`src/rtl/uart_msg_tx.sv`:
```
// uart_msg_tx: cell-to-host message serializer.
// Packed cell messages {i, j, status} are queued in a small FIFO. Each message
// is sent to the UART transmitter as a fixed byte frame: i, then j, then status.
// Each byte is handed over with a one-cycle send strobe, and the next byte waits
// for the transmitter's txdone pulse.
// Optional build macro: UART_MSG_TX_CHECKSUM_EN adds a fourth byte,
// byte0 ^ byte1 ^ byte2, to every frame.
module uart_msg_tx #(
    parameter int ADDR_WIDTH     = 4,
    parameter int BUFFER_SIZE    = 4,
    localparam int MESSAGE_WIDTH = 2 * (ADDR_WIDTH + 1) + 4
) (
    input  logic                     clk,
    input  logic                     rst,
    input  logic [MESSAGE_WIDTH-1:0] txmessage,
    input  logic                     msg_valid,
    output logic                     msg_ready,
    output logic [7:0]               txdata,
    output logic                     send,
    input  logic                     txdone,
    output logic                     busy
);

    // Field and FIFO geometry
    localparam int COORD_W = ADDR_WIDTH + 1;
    localparam int PTR_W   = (BUFFER_SIZE > 1) ? $clog2(BUFFER_SIZE) : 1;
    localparam int CNT_W   = PTR_W + 1;
    localparam logic [CNT_W-1:0] DEPTH = CNT_W'(BUFFER_SIZE);

`ifdef UART_MSG_TX_CHECKSUM_EN
    localparam logic [1:0] LAST_IDX = 2'd3;
`else
    localparam logic [1:0] LAST_IDX = 2'd2;
`endif

    typedef enum logic [1:0] {
        S_IDLE = 2'd0,
        S_SEND = 2'd1,
        S_WAIT = 2'd2
    } state_t;

    // FIFO storage and bookkeeping
    logic [MESSAGE_WIDTH-1:0] mem_q [BUFFER_SIZE];
    logic [MESSAGE_WIDTH-1:0] mem_d [BUFFER_SIZE];
    logic [PTR_W-1:0]         wr_ptr_q, wr_ptr_d;
    logic [PTR_W-1:0]         rd_ptr_q, rd_ptr_d;
    logic [CNT_W-1:0]         count_q, count_d;

    // Frame sequencer state
    state_t                   state_q, state_d;
    logic [1:0]               idx_q, idx_d;
    logic [MESSAGE_WIDTH-1:0] shadow_q, shadow_d;
    logic [7:0]               txdata_q, txdata_d;
    logic                     send_q, send_d;

    logic fifo_full;
    logic fifo_empty;
    logic do_push;
    logic do_pop;

    // Picks frame byte idx out of a packed message; each field is zero-extended.
    function automatic logic [7:0] frame_byte(input logic [MESSAGE_WIDTH-1:0] msg,
                                              input logic [1:0]               idx);
        logic [7:0] b_i;
        logic [7:0] b_j;
        logic [7:0] b_status;
        logic [7:0] result;
        b_i      = 8'(msg[MESSAGE_WIDTH-1 -: COORD_W]);
        b_j      = 8'(msg[4 +: COORD_W]);
        b_status = {4'b0000, msg[3:0]};
        case (idx)
            2'd0:    result = b_i;
            2'd1:    result = b_j;
            2'd2:    result = b_status;
`ifdef UART_MSG_TX_CHECKSUM_EN
            default: result = b_i ^ b_j ^ b_status;
`else
            default: result = 8'h00;
`endif
        endcase
        return result;
    endfunction

    assign fifo_full  = (count_q == DEPTH);
    assign fifo_empty = (count_q == '0);

    // A push needs room. The only pop is the one the idle sequencer takes to start a frame.
    assign do_push = msg_valid && !fifo_full;
    assign do_pop  = (state_q == S_IDLE) && !fifo_empty;

    // FIFO next state: write at the tail, advance the head on a pop, and track occupancy
    always_comb begin
        mem_d    = mem_q;
        wr_ptr_d = wr_ptr_q;
        rd_ptr_d = rd_ptr_q;
        count_d  = count_q;
        if (do_push) begin
            mem_d[wr_ptr_q] = txmessage;
            wr_ptr_d        = wr_ptr_q + PTR_W'(1);
        end
        if (do_pop) begin
            rd_ptr_d = rd_ptr_q + PTR_W'(1);
        end
        case ({do_push, do_pop})
            2'b10:   count_d = count_q + CNT_W'(1);
            2'b01:   count_d = count_q - CNT_W'(1);
            default: count_d = count_q;
        endcase
    end

    // Sequencer next state: strobe each frame byte once, then hold it until the UART reports it is done
    always_comb begin
        state_d  = state_q;
        idx_d    = idx_q;
        shadow_d = shadow_q;
        txdata_d = txdata_q;
        send_d   = 1'b0;
        case (state_q)
            S_IDLE: begin
                if (!fifo_empty) begin
                    shadow_d = mem_q[rd_ptr_q];
                    idx_d    = 2'd0;
                    txdata_d = frame_byte(mem_q[rd_ptr_q], 2'd0);
                    send_d   = 1'b1;
                    state_d  = S_SEND;
                end
            end
            S_SEND: begin
                state_d = S_WAIT;
            end
            S_WAIT: begin
                if (txdone) begin
                    if (idx_q == LAST_IDX) begin
                        state_d = S_IDLE;
                    end else begin
                        idx_d    = idx_q + 2'd1;
                        txdata_d = frame_byte(shadow_q, idx_q + 2'd1);
                        send_d   = 1'b1;
                        state_d  = S_SEND;
                    end
                end
            end
            default: begin
                state_d = S_IDLE;
            end
        endcase
    end

    // All state registers. Reset abandons any in-flight frame and empties the FIFO.
    always_ff @(posedge clk) begin
        if (rst) begin
            for (int k = 0; k < BUFFER_SIZE; k++) begin
                mem_q[k] <= '0;
            end
            wr_ptr_q <= '0;
            rd_ptr_q <= '0;
            count_q  <= '0;
            state_q  <= S_IDLE;
            idx_q    <= 2'd0;
            shadow_q <= '0;
            txdata_q <= 8'h00;
            send_q   <= 1'b0;
        end else begin
            mem_q    <= mem_d;
            wr_ptr_q <= wr_ptr_d;
            rd_ptr_q <= rd_ptr_d;
            count_q  <= count_d;
            state_q  <= state_d;
            idx_q    <= idx_d;
            shadow_q <= shadow_d;
            txdata_q <= txdata_d;
            send_q   <= send_d;
        end
    end

    assign msg_ready = !fifo_full;
    assign txdata    = txdata_q;
    assign send      = send_q;
    assign busy      = (state_q != S_IDLE) || !fifo_empty;

endmodule

```
`config.mk`:
```
export PLATFORM = asap7
export DESIGN_NAME = uart_msg_tx
export DESIGN_NICKNAME = d
export VERILOG_FILES = /design/src/rtl/uart_msg_tx.sv
export SDC_FILE = /design/constraint.sdc
export NUM_CORES = 1
export LEC_CHECK = 0
export BUFFER_PORTS_ARGS = -buffer_cell BUFx2_ASAP7_75t_R
export CAP_MARGIN = 20
export CORE_MARGIN = 2
export CORE_UTILIZATION = 57
export CORNER = BC
export CTS_CLUSTER_DIAMETER = 30
export DETAILED_ROUTE_END_ITERATION = 8
export PLACE_DENSITY = 0.75
export SKIP_LAST_GASP = 1
export SLEW_MARGIN = 20
export SYNTH_ARGS = -nofsm -noshare
export SYNTH_HDL_FRONTEND = slang
export SYNTH_SLANG_ARGS = --single-unit
```
`constraint.sdc`:
```
# times in ps, capacitances in fF
create_clock -name clk -period 250 [get_ports clk]
set_input_delay 37.5 -clock clk [delete_from_list [all_inputs] [get_ports clk]]
set_output_delay 37.5 -clock clk [all_outputs]
set_load 1 [all_outputs]
```
-- After elaboration in Yosys (flattened, before gate mapping)
Index checks and enable logic that the tools add are counted.
- add/subtract/negate cells: 5
- $lt $le $gt $ge: 3
- equality and inequality tests: 11
- mux-type cells: 24
- bitwise logic cells: 3
- reduce and logical (&&, ||, !) cells: 15
- operators by type and width (operator ; count):
    bitwise mux 56 bit ; 1
    two-way mux 14 bit ; 3
    binary-select mux 14 bit (select 2 bit) ; 1
    demux 14 bit (select 2 bit) ; 1
    two-way mux 8 bit ; 3
    one-hot mux 8 bit (2 select lines) ; 1
    one-hot mux 5 bit (3 select lines) ; 1
    two-way mux 2 bit ; 5
    == test 2 bit, second input constant ; 4
    adder 2 x 1 -> 2 bit, second input constant ; 3
    == test 2 x 1 -> 1 bit, second input constant ; 3
    greater-or-equal comparator 3 bit, second input constant ; 2
    != test 2 bit, second input constant ; 3
    inverter 2 -> 3 bit ; 2
    one-hot mux 2 bit (3 select lines) ; 1
    one-hot mux 3 bit (2 select lines) ; 1
    nonzero test 2 bit ; 3
    logical NOT 2 bit ; 2
    two-way mux 1 bit ; 4
    one-hot mux 2 bit (2 select lines) ; 1
    AND reduction 2 bit ; 2
    AND reduction 4 bit ; 1
    adder 3 x 1 -> 3 bit, second input constant ; 1
    == test 3 bit, second input constant ; 1
    8 further kinds ; 11
- bits in registers: 90
- input bits: 18
- output and inout port bits: 11

-- Depth between registers and ports, before layout
Gate-level depths: netlist of the first run.
- depth in word-level cells: 6
- mapped depth: 7
- depth with buffers taken out: 4

-- Worst setup path after synthesis of the first run
OpenSTA, ideal clock, no wires.
- path type: register -> register
- start: reg count_q[1]
- end: reg mem_q[46] (netlist bit)
- data arrival time: 158.4 ps
- setup slack: 76.4 ps
- stages on the path, launching flop included: 7
- buffers on the path: 2
- cells stage by stage: DFFHQNx1 NAND2x2 OA211x2 BUFx6f NAND2x2 BUFx6f OA211x2
- word-level cells in the longest chain between the ends: 3
- ends and longest elaborated chain (what ; line ; RTL):
    from (decl) ; 47 ; logic [CNT_W-1:0] count_q, count_d;
    from (signal assigned) ; 167 ; count_q <= count_d;
    == test 3 bit ; 84 ; assign fifo_full = (count_q == DEPTH);
    logical NOT 1 bit ; 88 ; assign do_push = msg_valid && !fifo_full;
    logical AND 1 bit ; 88 ;
    to (signal assigned) ; 164 ; mem_q <= mem_d;
    to (decl) ; 43 ; logic [MESSAGE_WIDTH-1:0] mem_q [BUFFER_SIZE];
No other way between the ends.
A chain may end at the register's enable or synchronous reset.

-- Worst setup path in the final report of the first run
- start: reg count_q[0]
- end: out busy
- word-level cells in the longest chain between the ends: 3
- ends and longest elaborated chain (what ; line ; RTL):
    logical NOT 3 bit ; 85 ; assign fifo_empty = (count_q == '0);
    logical NOT 1 bit ; 179 ; assign busy = (state_q != S_IDLE) || !fifo_empty;
    logical OR 1 bit ; 179 ;
    to (decl) ; 21 ; output logic busy
No other way between the ends.

==> results of run 1 <==
-- how the worst max path moves through the flow --
stage	from	to	slack [ps]
floorplan	count_q[1]$_SDFFE_PP0P_	mem_q[46]$_SDFFE_PP0P_	76
global placement	count_q[1]$_SDFFE_PP0P_	mem_q[19]$_SDFFE_PP0P_	40
detailed placement	count_q[1]$_SDFFE_PP0P_	mem_q[19]$_SDFFE_PP0P_	36
CTS	count_q[0]$_SDFFE_PP0P_	busy	26
global route	count_q[0]$_SDFFE_PP0P_	busy	18
finish	count_q[0]$_SDFFE_PP0P_	busy	28
-- metrics by stage --
step,instance area [um^2],cells
finish,65.5,590
global route,65.5,590
CTS,65.5,590
detailed placement,64.1,575
global placement,64.1,575
floorplan,63.3,511
-- cells by family after synthesis --
group,after synthesis
other,1
AOI/OAI and AO/OA,173
xor gates and xnor gates,1
and+or+nand+nor,115
DFF,87
buffers and inverters,132
-- cell type report --
| cell class | count | area (um^2) |
|---|---|---|
| Fill cell | 606 | 41.5 |
| Multi-Input combinational cell | 289 | 29.9 |
| Sequential cell | 87 | 25.4 |
| Inverter | 86 | 3.76 |
| Timing Repair Buffer | 34 | 2.73 |
| Tap cell | 76 | 2.22 |
| Clock buffer | 13 | 1.24 |
| Clock inverter | 2 | 0.146 |
| Tie cell | 3 | 0.131 |
-- layer usage --
| layer | routed length, um | GRT usage, % |
|---|---|---|
| M7 | 0 | 0 |
| M6 | 0 | 0 |
| M5 | 28 | 1.94 |
| M2 | 498 | 16.0 |
| M3 | 578 | 13.7 |
| M4 | 83 | 1.52 |
-- cell usage after synthesis --
master,number
OR2x2,4
BUFx2,28
TIELOx1,1
BUFx3,9
OA211x2,104
AND2x2,5
NAND2x1,39
OAI21x1,3
BUFx4f,1
INVx1,86
OA21x2,9
AND4x1,1
OR3x1,24
BUFx6f,8
AND5x1,2
NOR3x2,1
NOR3x1,1
AND3x2,1
AND2x4,1
NOR2x1,14
AO32x1,5
DFFHQNx1,87
NAND2x2,3
AO221x1,2
AO21x1,46
AND3x1,5
XOR2x2,1
AOI211x1,2
OR4x1,14
AOI21x1,1
AO21x2,1
-- worst register-to-register path, stage by stage, from the launching register on --
cell and delay (ps):
DFFHQNx1 58, NAND2x2 16, OA211x2 48, NAND2x1 54, OA211x2 33
-- where the power goes --
part | total (W) | switching (W) | leakage, nW | internal, W
Clock | 0.000286 | 0.000177 | 0.979 | 0.000108
Combinational | 0.000353 | 0.000179 | 26.5 | 0.000175
Sequential | 0.000636 | 0.0000326 | 14.2 | 0.000603
-- state kept, by name, indices dropped and copies added, names as in the netlist --
signal / flops
count_q: 3
idx_q: 2
mem_q: 56
rd_ptr_q: 2
send: 1
shadow_q: 14
state_q: 2
txdata: 5
wr_ptr_q: 2
==> results.py, run 1 <==
metrics = {
    "critical_path": {
        "cp.buffers_inverters": 3,
        "worst-setup-path-type": "flip-flop to primary output",
        "path_cells": "BUFx3, AND3x2, AND3x1, INVx1, BUFx2",
        "reg2reg_from": "count_q[1]$_SDFFE_PP0P_",
        "crit_cells": 5,
        "crit_fanout": 7,
        "worst_path_max_delay_cell": "DFFHQNx1",
        "path_delay_family": "flip-flops",
        "cpPeakStageDelay_ps": 49,
        "r2r_setup_slack_ps": 33,
        "reg2reg_depth": 4,
        "startpoint_type": "flip-flop",
        "cp_data_required_time_ps": 213,
        "worst_ep_arrival_time_ps": 185,
        "timing.rr.end": "mem_q[20]$_SDFFE_PP0P_",
        "end_kind": "primary output",
    },
    "floorplan": {
        "core_area_um2": 107,
        "pin_count": 29,
        "rows": 38,
        "die_width_um": 14.5,
        "die_h_um": 14.5,
        "start_util_pct": 59.1,
        "die_area_um2": 211,
    },
    "clock_tree": {
        "cts_setup_buffers": 0,
        "clk_path_buf_depth": 2,
        "holdBufCountCts": 0,
        "htreeDepth": 3,
        "cts-buffers-inserted": 9,
        "cts_tree": "done",
        "post_cts_resized": 0,
        "ctsRootBufferMaster": "BUFx2",
        "cts_sinks": 87,
        "clk_pin_slew_ps": 31,
        "clock_latency_ps": 48,
    },
    "synthesis": {
        "yosysTopAreaCellShare_pct": 40.2,
        "avgSynthCellArea_um2": 0.124,
        "synth.yosys.seq_area_share_pct": 40.2,
        "netlist_area_um2": 63.2,
        "synth_compound_area_share_pct": 29.9,
        "netlist-cell-type-count": 31,
        "synth_xor_area_share_pct": 0.254,
        "synthSimpleGateAreaFrac_pct": 17.2,
        "ys_ff_latch": 87,
        "synth-warning-count": 1,
        "synth_comb_area_leader": "compound AO/OA/AOI/OAI gates",
        "yosys.area_share.adder_pct": 0,
        "syn_inst": 509,
        "synthTopCellsByArea": "DFFHQNx1 40%, OA211x2 19%, AO21x1 6.4%, INVx1 6.0%, NAND2x1 5.4%",
        "synth_area_leader_cell": "DFFHQNx1",
    },
    "detailed_routing": {
        "routed_via_density": 7.42,
        "num_vias": 4376,
        "wl_per_cell_um": 2.02,
        "ant_nets": 0,
        "dr.pass1.iters": 4,
        "drtIter0Drc": 161,
        "finalWirelength_um": 1190,
        "post-route-drc-count": 0,
    },
    "power": {
        "power_w": 0.00127,
        "power.density_nw_per_um2": 19500,
        "peakVddDrop_mv": 7.75,
        "p_leak_nw": 41.7,
    },
    "run": {
        "max_cap_viol_count": 0,
    },
    "hold_path": {
        "hp-start": "rst",
        "hp-class": "primary input to flip-flop",
        "hold_end": "wr_ptr_q[1]$_SDFFE_PP0P_",
        "hold_depth": 2,
    },
    "sta": {
        "final-hold-violation-count": 0,
        "fmax_mhz": 4490,
        "worst_pin_slew_ps": 109,
        "max_slew_margin_pct": 65.8,
        "fin_tns_setup_ps": 0,
        "fin_crit_ps": 222,
        "skew_ps": 3.98,
        "finalCritPeriodShare_pct": 89.0,
        "setup_violations": 0,
        "holdWs_ps": 8.39,
        "rsz0062_at_grt": "no",
        "finalMaxSlewViolations": 0,
        "setup_ws_ps": 27.5,
    },
    "outcome": {
        "status": "finished clean",
    },
    "cells_and_area": {
        "antenna_cells": 0,
        "nNetsFinal": 528,
        "final_common_cell": "OA211x2",
        "layout-drive-gt1-share_pct": 34.8,
        "mostFrequentLayoutCells": "104 x OA211x2, 87 x DFFHQNx1, 86 x INVx1",
        "final_core_util_pct": 61.2,
        "syn2layout_area_growth_pct": 3.65,
    },
    "grt": {
        "grt_pass1_wl_um": 1930,
        "grt_max_degree": 58,
        "grt_overflow": 0,
        "grt.total_usage_pct": 6.86,
        "grt_pass1_vias": 3892,
    },
    "place": {
        "port_buffers": 25,
        "place_congestion": 0.547,
        "place_hpwl_um": 783,
        "preCtsSetupSlack_ps": 36.4,
    },
}
(Power assumes the default switching activity.)
==> inputs of run 2 (changes only) <==
Settings changed: CORE_MARGIN 2 to unset.
==> run 2 against run 1 <==
  * First-iteration DRC count decreased by 25%
  * Global-route usage increased by 2.9 points
  * Combinational power about the same
  * Core utilization increased by 0.091 points
  * Cell area increased by 0.67%
  * Worst setup slack got worse by 0.89 ps
  * Critical path depth unchanged
  * Register-to-register slack about the same
  * Worst hold slack got worse by 2.8 ps
  * Largest power group unchanged
==> results.py, run 2 (same netlist as run 1, synthesis figures left out) <==
metrics = {
    "outcome": {
        "status": "finished clean",
    },
    "detailed_routing": {
        "routed_via_density": 7.37,
        "post-route-drc-count": 0,
        "ant_nets": 0,
        "num_vias": 4349,
        "dr.pass1.iters": 4,
        "wl_per_cell_um": 2.03,
        "drtIter0Drc": 121,
        "finalWirelength_um": 1200,
    },
    "clock_tree": {
        "clk_path_buf_depth": 2,
        "cts_sinks": 87,
        "cts-buffers-inserted": 9,
        "holdBufCountCts": 0,
        "cts_tree": "done",
        "clock_latency_ps": 50,
        "post_cts_resized": 0,
        "cts_setup_buffers": 0,
        "clk_pin_slew_ps": 30,
        "htreeDepth": 3,
        "ctsRootBufferMaster": "BUFx2",
    },
    "power": {
        "peakVddDrop_mv": 12.5,
        "p_leak_nw": 42.2,
        "power.density_nw_per_um2": 20600,
        "power_w": 0.00136,
    },
    "floorplan": {
        "start_util_pct": 58.8,
        "die_width_um": 12.5,
        "die_h_um": 12.5,
        "core_area_um2": 107,
        "die_area_um2": 157,
        "pin_count": 29,
        "rows": 38,
    },
    "sta": {
        "rsz0062_at_grt": "no",
        "fmax_mhz": 4480,
        "worst_pin_slew_ps": 160,
        "max_slew_margin_pct": 50.1,
        "setup_violations": 0,
        "final-hold-violation-count": 0,
        "fin_crit_ps": 223,
        "skew_ps": 5.01,
        "fin_tns_setup_ps": 0,
        "holdWs_ps": 5.60,
        "finalMaxSlewViolations": 0,
        "finalCritPeriodShare_pct": 89.3,
    },
    "cells_and_area": {
        "syn2layout_area_growth_pct": 4.34,
        "layout-drive-gt1-share_pct": 34.8,
        "final_common_cell": "OA211x2",
        "nNetsFinal": 527,
        "final_area_um2": 65.9,
        "largest_register_ffs": 56,
        "largest_register": "mem_q",
        "mostFrequentLayoutCells": "104 x OA211x2, 87 x DFFHQNx1, 86 x INVx1",
        "antenna_cells": 0,
    },
    "grt": {
        "grt_max_degree": 79,
        "grt_overflow": 0,
        "grt_pass1_wl_um": 1920,
        "grt.total_usage_pct": 9.76,
        "grt_pass1_vias": 4026,
    },
    "critical_path": {
        "cp.buffers_inverters": 3,
        "cpPeakStageDelay_ps": 49,
        "worst_path_max_delay_cell": "DFFHQNx1",
        "r2r_setup_slack_ps": 34,
        "cp_data_required_time_ps": 213,
        "path_cells": "BUFx3, AND3x2, AND3x1, INVx1, BUFx2",
        "startpoint_type": "flip-flop",
        "worst_ep_arrival_time_ps": 186,
        "path_delay_family": "flip-flops",
        "worst-setup-path-type": "flip-flop to primary output",
        "crit_fanout": 7,
        "end_kind": "primary output",
    },
    "place": {
        "place_hpwl_um": 749,
        "place_congestion": 0.515,
        "port_buffers": 25,
        "postPlaceCellArea_um2": 63.9,
    },
    "run": {
        "max_cap_viol_count": 0,
    },
    "hold_path": {
        "hp-class": "primary input to flip-flop",
    },
}
[run 2: metal layers]
| metal | vias to the layer above | wire length (um) | GRT usage, % |
|---|---|---|---|
| M1 | 1754 | - | - |
| M7 | - | 0 | 0 |
| M4 | 25 | 116 | 3.26 |
| M3 | 226 | 605 | 19.9 |
| M2 | 2344 | 457 | 22.4 |
| M5 | 0 | 19 | 1.97 |
| M6 | 0 | 0 | 0 |
[run 2: path summary, 6_finish.rpt]
kind | cells after the start | start | end
hold / removal | 2 | rst | wr_ptr_q[1]$_SDFFE_PP0P_
hold reg to reg | 2 | txdata[3]$_SDFFE_PP0P_ | txdata[3]$_SDFFE_PP0P_
setup / recovery | 5 | count_q[0]$_SDFFE_PP0P_ | busy
setup reg to reg | 4 | count_q[1]$_SDFFE_PP0P_ | mem_q[21]$_SDFFE_PP0P_
[run 2: worst reg2reg max path: stages, from the launching register on]
cell,delay [ps]
DFFHQNx1,58
NAND2x2,16
OA211x2,46
NAND2x1,51
OA211x2,36
[run 2: stage by stage]
step | cells | util [%] | setup slack (ps)
floorplan | 511 | - | 76.4
global placement | 574 | 59.5 | 42.2
detailed placement | 574 | 59.5 | 40.9
CTS | 590 | 61.3 | 24.1
global route | 590 | 61.3 | 16.5
finish | 590 | 61.3 | 26.6
[run 2: where the power goes]
| group | leakage, nW | internal (W) | switching [W] |
|---|---|---|---|
| Sequential | 14.2 | 0.000603 | 0.0000325 |
| Clock | 1.61 | 0.000181 | 0.000187 |
| Combinational | 26.4 | 0.000176 | 0.000180 |
| Total | 42.2 | 0.000960 | 0.000399 |
[run 2: cell type report]
type	instances	area, um^2
inverter	86	3.76
fill	576	41.6
sequential	87	25.4
clock buffer	14	1.79
tie	3	0.131
multi-input combinational	289	29.9
timing repair buffer	33	2.58
tap	76	2.22
clock inverter	2	0.175
==> inputs of run 3 (changes only) <==
Settings changed: RECOVER_POWER set to 50.
==> run 3 against run 2 <==
  * Via count grew 0.32%
  * Sequential cell count is the same
  * Critical path depth is the same
  * Sequential power is essentially flat
  * Clock power is essentially flat
  * Sequential share of layout area grew 0.14 points
  * Clock skew is essentially flat
  * Count of clock-buffer cells in the layout is the same
  * Register-to-register slack lost 9.8 ps
  * Critical endpoint unchanged
  * Largest power group unchanged
==> results.py, run 3 (same netlist as run 1, synthesis figures left out) <==
metrics = {
    "clock_tree": {
        "htreeDepth": 3,
        "cts_sinks": 87,
        "clock_latency_ps": 50,
        "ctsRootBufferMaster": "BUFx2",
        "cts-buffers-inserted": 9,
        "holdBufCountCts": 0,
        "cts_setup_buffers": 0,
        "clk_path_buf_depth": 2,
        "clk_pin_slew_ps": 30,
        "cts_tree": "done",
        "post_cts_resized": 0,
    },
    "critical_path": {
        "worst_path_max_delay_cell": "DFFHQNx1",
        "crit_fanout": 7,
        "cp_data_required_time_ps": 213,
        "reg2reg_from": "count_q[1]$_SDFFE_PP0P_",
        "worst_ep_arrival_time_ps": 193,
        "startpoint_type": "flip-flop",
        "end_kind": "primary output",
        "path_cells": "BUFx2, AND3x1, AND3x1, INVx1, BUFx2",
        "cpPeakStageDelay_ps": 48,
        "worst-setup-path-type": "flip-flop to primary output",
        "crit_start": "count_q[0]$_SDFFE_PP0P_",
    },
    "sta": {
        "finalMaxSlewViolations": 0,
        "fin_crit_ps": 230,
        "worst_pin_slew_ps": 138,
        "max_slew_margin_pct": 57.0,
        "finalCritPeriodShare_pct": 92.2,
        "rsz0062_at_grt": "no",
        "fmax_mhz": 4340,
        "setup_violations": 0,
        "final-hold-violation-count": 0,
        "skew_ps": 5.05,
        "fin_tns_setup_ps": 0,
        "holdWs_ps": 5.57,
    },
    "detailed_routing": {
        "finalWirelength_um": 1200,
        "ant_nets": 0,
        "dr.pass1.iters": 4,
        "num_vias": 4363,
        "wl_per_cell_um": 2.03,
        "drtIter0Drc": 106,
        "post-route-drc-count": 0,
        "routed_via_density": 7.39,
    },
    "outcome": {
        "status": "finished clean",
    },
    "grt": {
        "grt_overflow": 0,
        "grt_pass1_vias": 4026,
        "grt.total_usage_pct": 9.76,
        "grt_max_degree": 79,
        "grt_pass1_wl_um": 1920,
    },
    "cells_and_area": {
        "final_common_cell": "OA211x2",
        "layout-drive-gt1-share_pct": 34.0,
        "mostFrequentLayoutCells": "104 x OA211x2, 87 x DFFHQNx1, 86 x INVx1",
        "largest_register": "mem_q",
        "antenna_cells": 0,
        "largest_register_ffs": 56,
        "nNetsFinal": 527,
        "nFillCells": 581,
        "syn2layout_area_growth_pct": 3.97,
    },
    "floorplan": {
        "pin_count": 29,
        "die_h_um": 12.5,
        "die_area_um2": 157,
        "core_area_um2": 107,
        "start_util_pct": 58.8,
        "rows": 38,
        "die_width_um": 12.5,
    },
    "power": {
        "peakVddDrop_mv": 12.4,
        "power.density_nw_per_um2": 20600,
        "p_leak_nw": 41.9,
    },
    "hold_path": {
        "hp-class": "primary input to flip-flop",
        "hp-start": "rst",
    },
    "place": {
        "place_congestion": 0.515,
        "port_buffers": 25,
        "place_hpwl_um": 749,
    },
    "run": {
        "max_cap_viol_count": 0,
    },
}
-- run 3: cell count changes in the layout (fill, tap and decap cells not counted) --
cell / previous run / this run
BUFx2: 34 / 36
BUFx3: 7 / 5
NAND2x1: 39 / 41
NAND2x2: 3 / 1
AND2x2: 5 / 6
AND2x4: 1 / 0
AND3x1: 5 / 6
AND3x2: 1 / 0
AO21x1: 46 / 47
AO21x2: 1 / 0
-- run 3: power breakdown --
part | internal [W] | switching, W | total (W)
clock | 0.000181 | 0.000186 | 0.000367
sequential | 0.000603 | 0.0000325 | 0.000636
combinational | 0.000173 | 0.000179 | 0.000352
-- run 3: worst paths after layout --
path / endpoint / slack, ps / depth (start not counted)
setup / recovery: busy / 20 / 5
hold / removal: wr_ptr_q[1]$_SDFFE_PP0P_ / 6 / 2
setup reg to reg: mem_q[29]$_SDFFE_PP0P_ / 24 / 4
hold reg to reg: txdata[3]$_SDFFE_PP0P_ / 51 / 2
-- run 3: final cells by class --
type / instances / area, um^2 / share of cell area (%)
Tap cell: 76 / 2.22 / 3.37
Clock buffer: 14 / 1.79 / 2.73
Multi-Input combinational cell: 289 / 29.7 / 45.2
Sequential cell: 87 / 25.4 / 38.6
Timing Repair Buffer: 33 / 2.55 / 3.88
Inverter: 86 / 3.76 / 5.73
Clock inverter: 2 / 0.175 / 0.266
Tie cell: 3 / 0.131 / 0.200
-- run 3: layer usage --
metal / global-route usage (%) / wire length [um]
M2: 22.4 / 459
M3: 19.9 / 596
M4: 3.26 / 118
M5: 1.97 / 21
M6: 0 / 0
M7: 0 / 0
-- run 3: through the flow --
step                      worst slack [ps]  cells  power, W  instance area, um^2  util (%)
after floorplan                       76.4    511  0.000973                 63.3         -
after CTS                             24.1    590   0.00136                 65.9      61.3
after global placement                42.2    574   0.00101                 63.9      59.5
final                                 19.6    590   0.00135                 65.7      61.1
after detailed placement              40.9    574   0.00101                 63.9      59.5
after global routing                  8.93    590   0.00139                 65.7      61.1
-- run 3: critical path, delay by kind of cell (launching register included) --
family / cells / cell delay, ps
buf+inv: 3 / 43
flops: 1 / 48
simple gates: 2 / 51
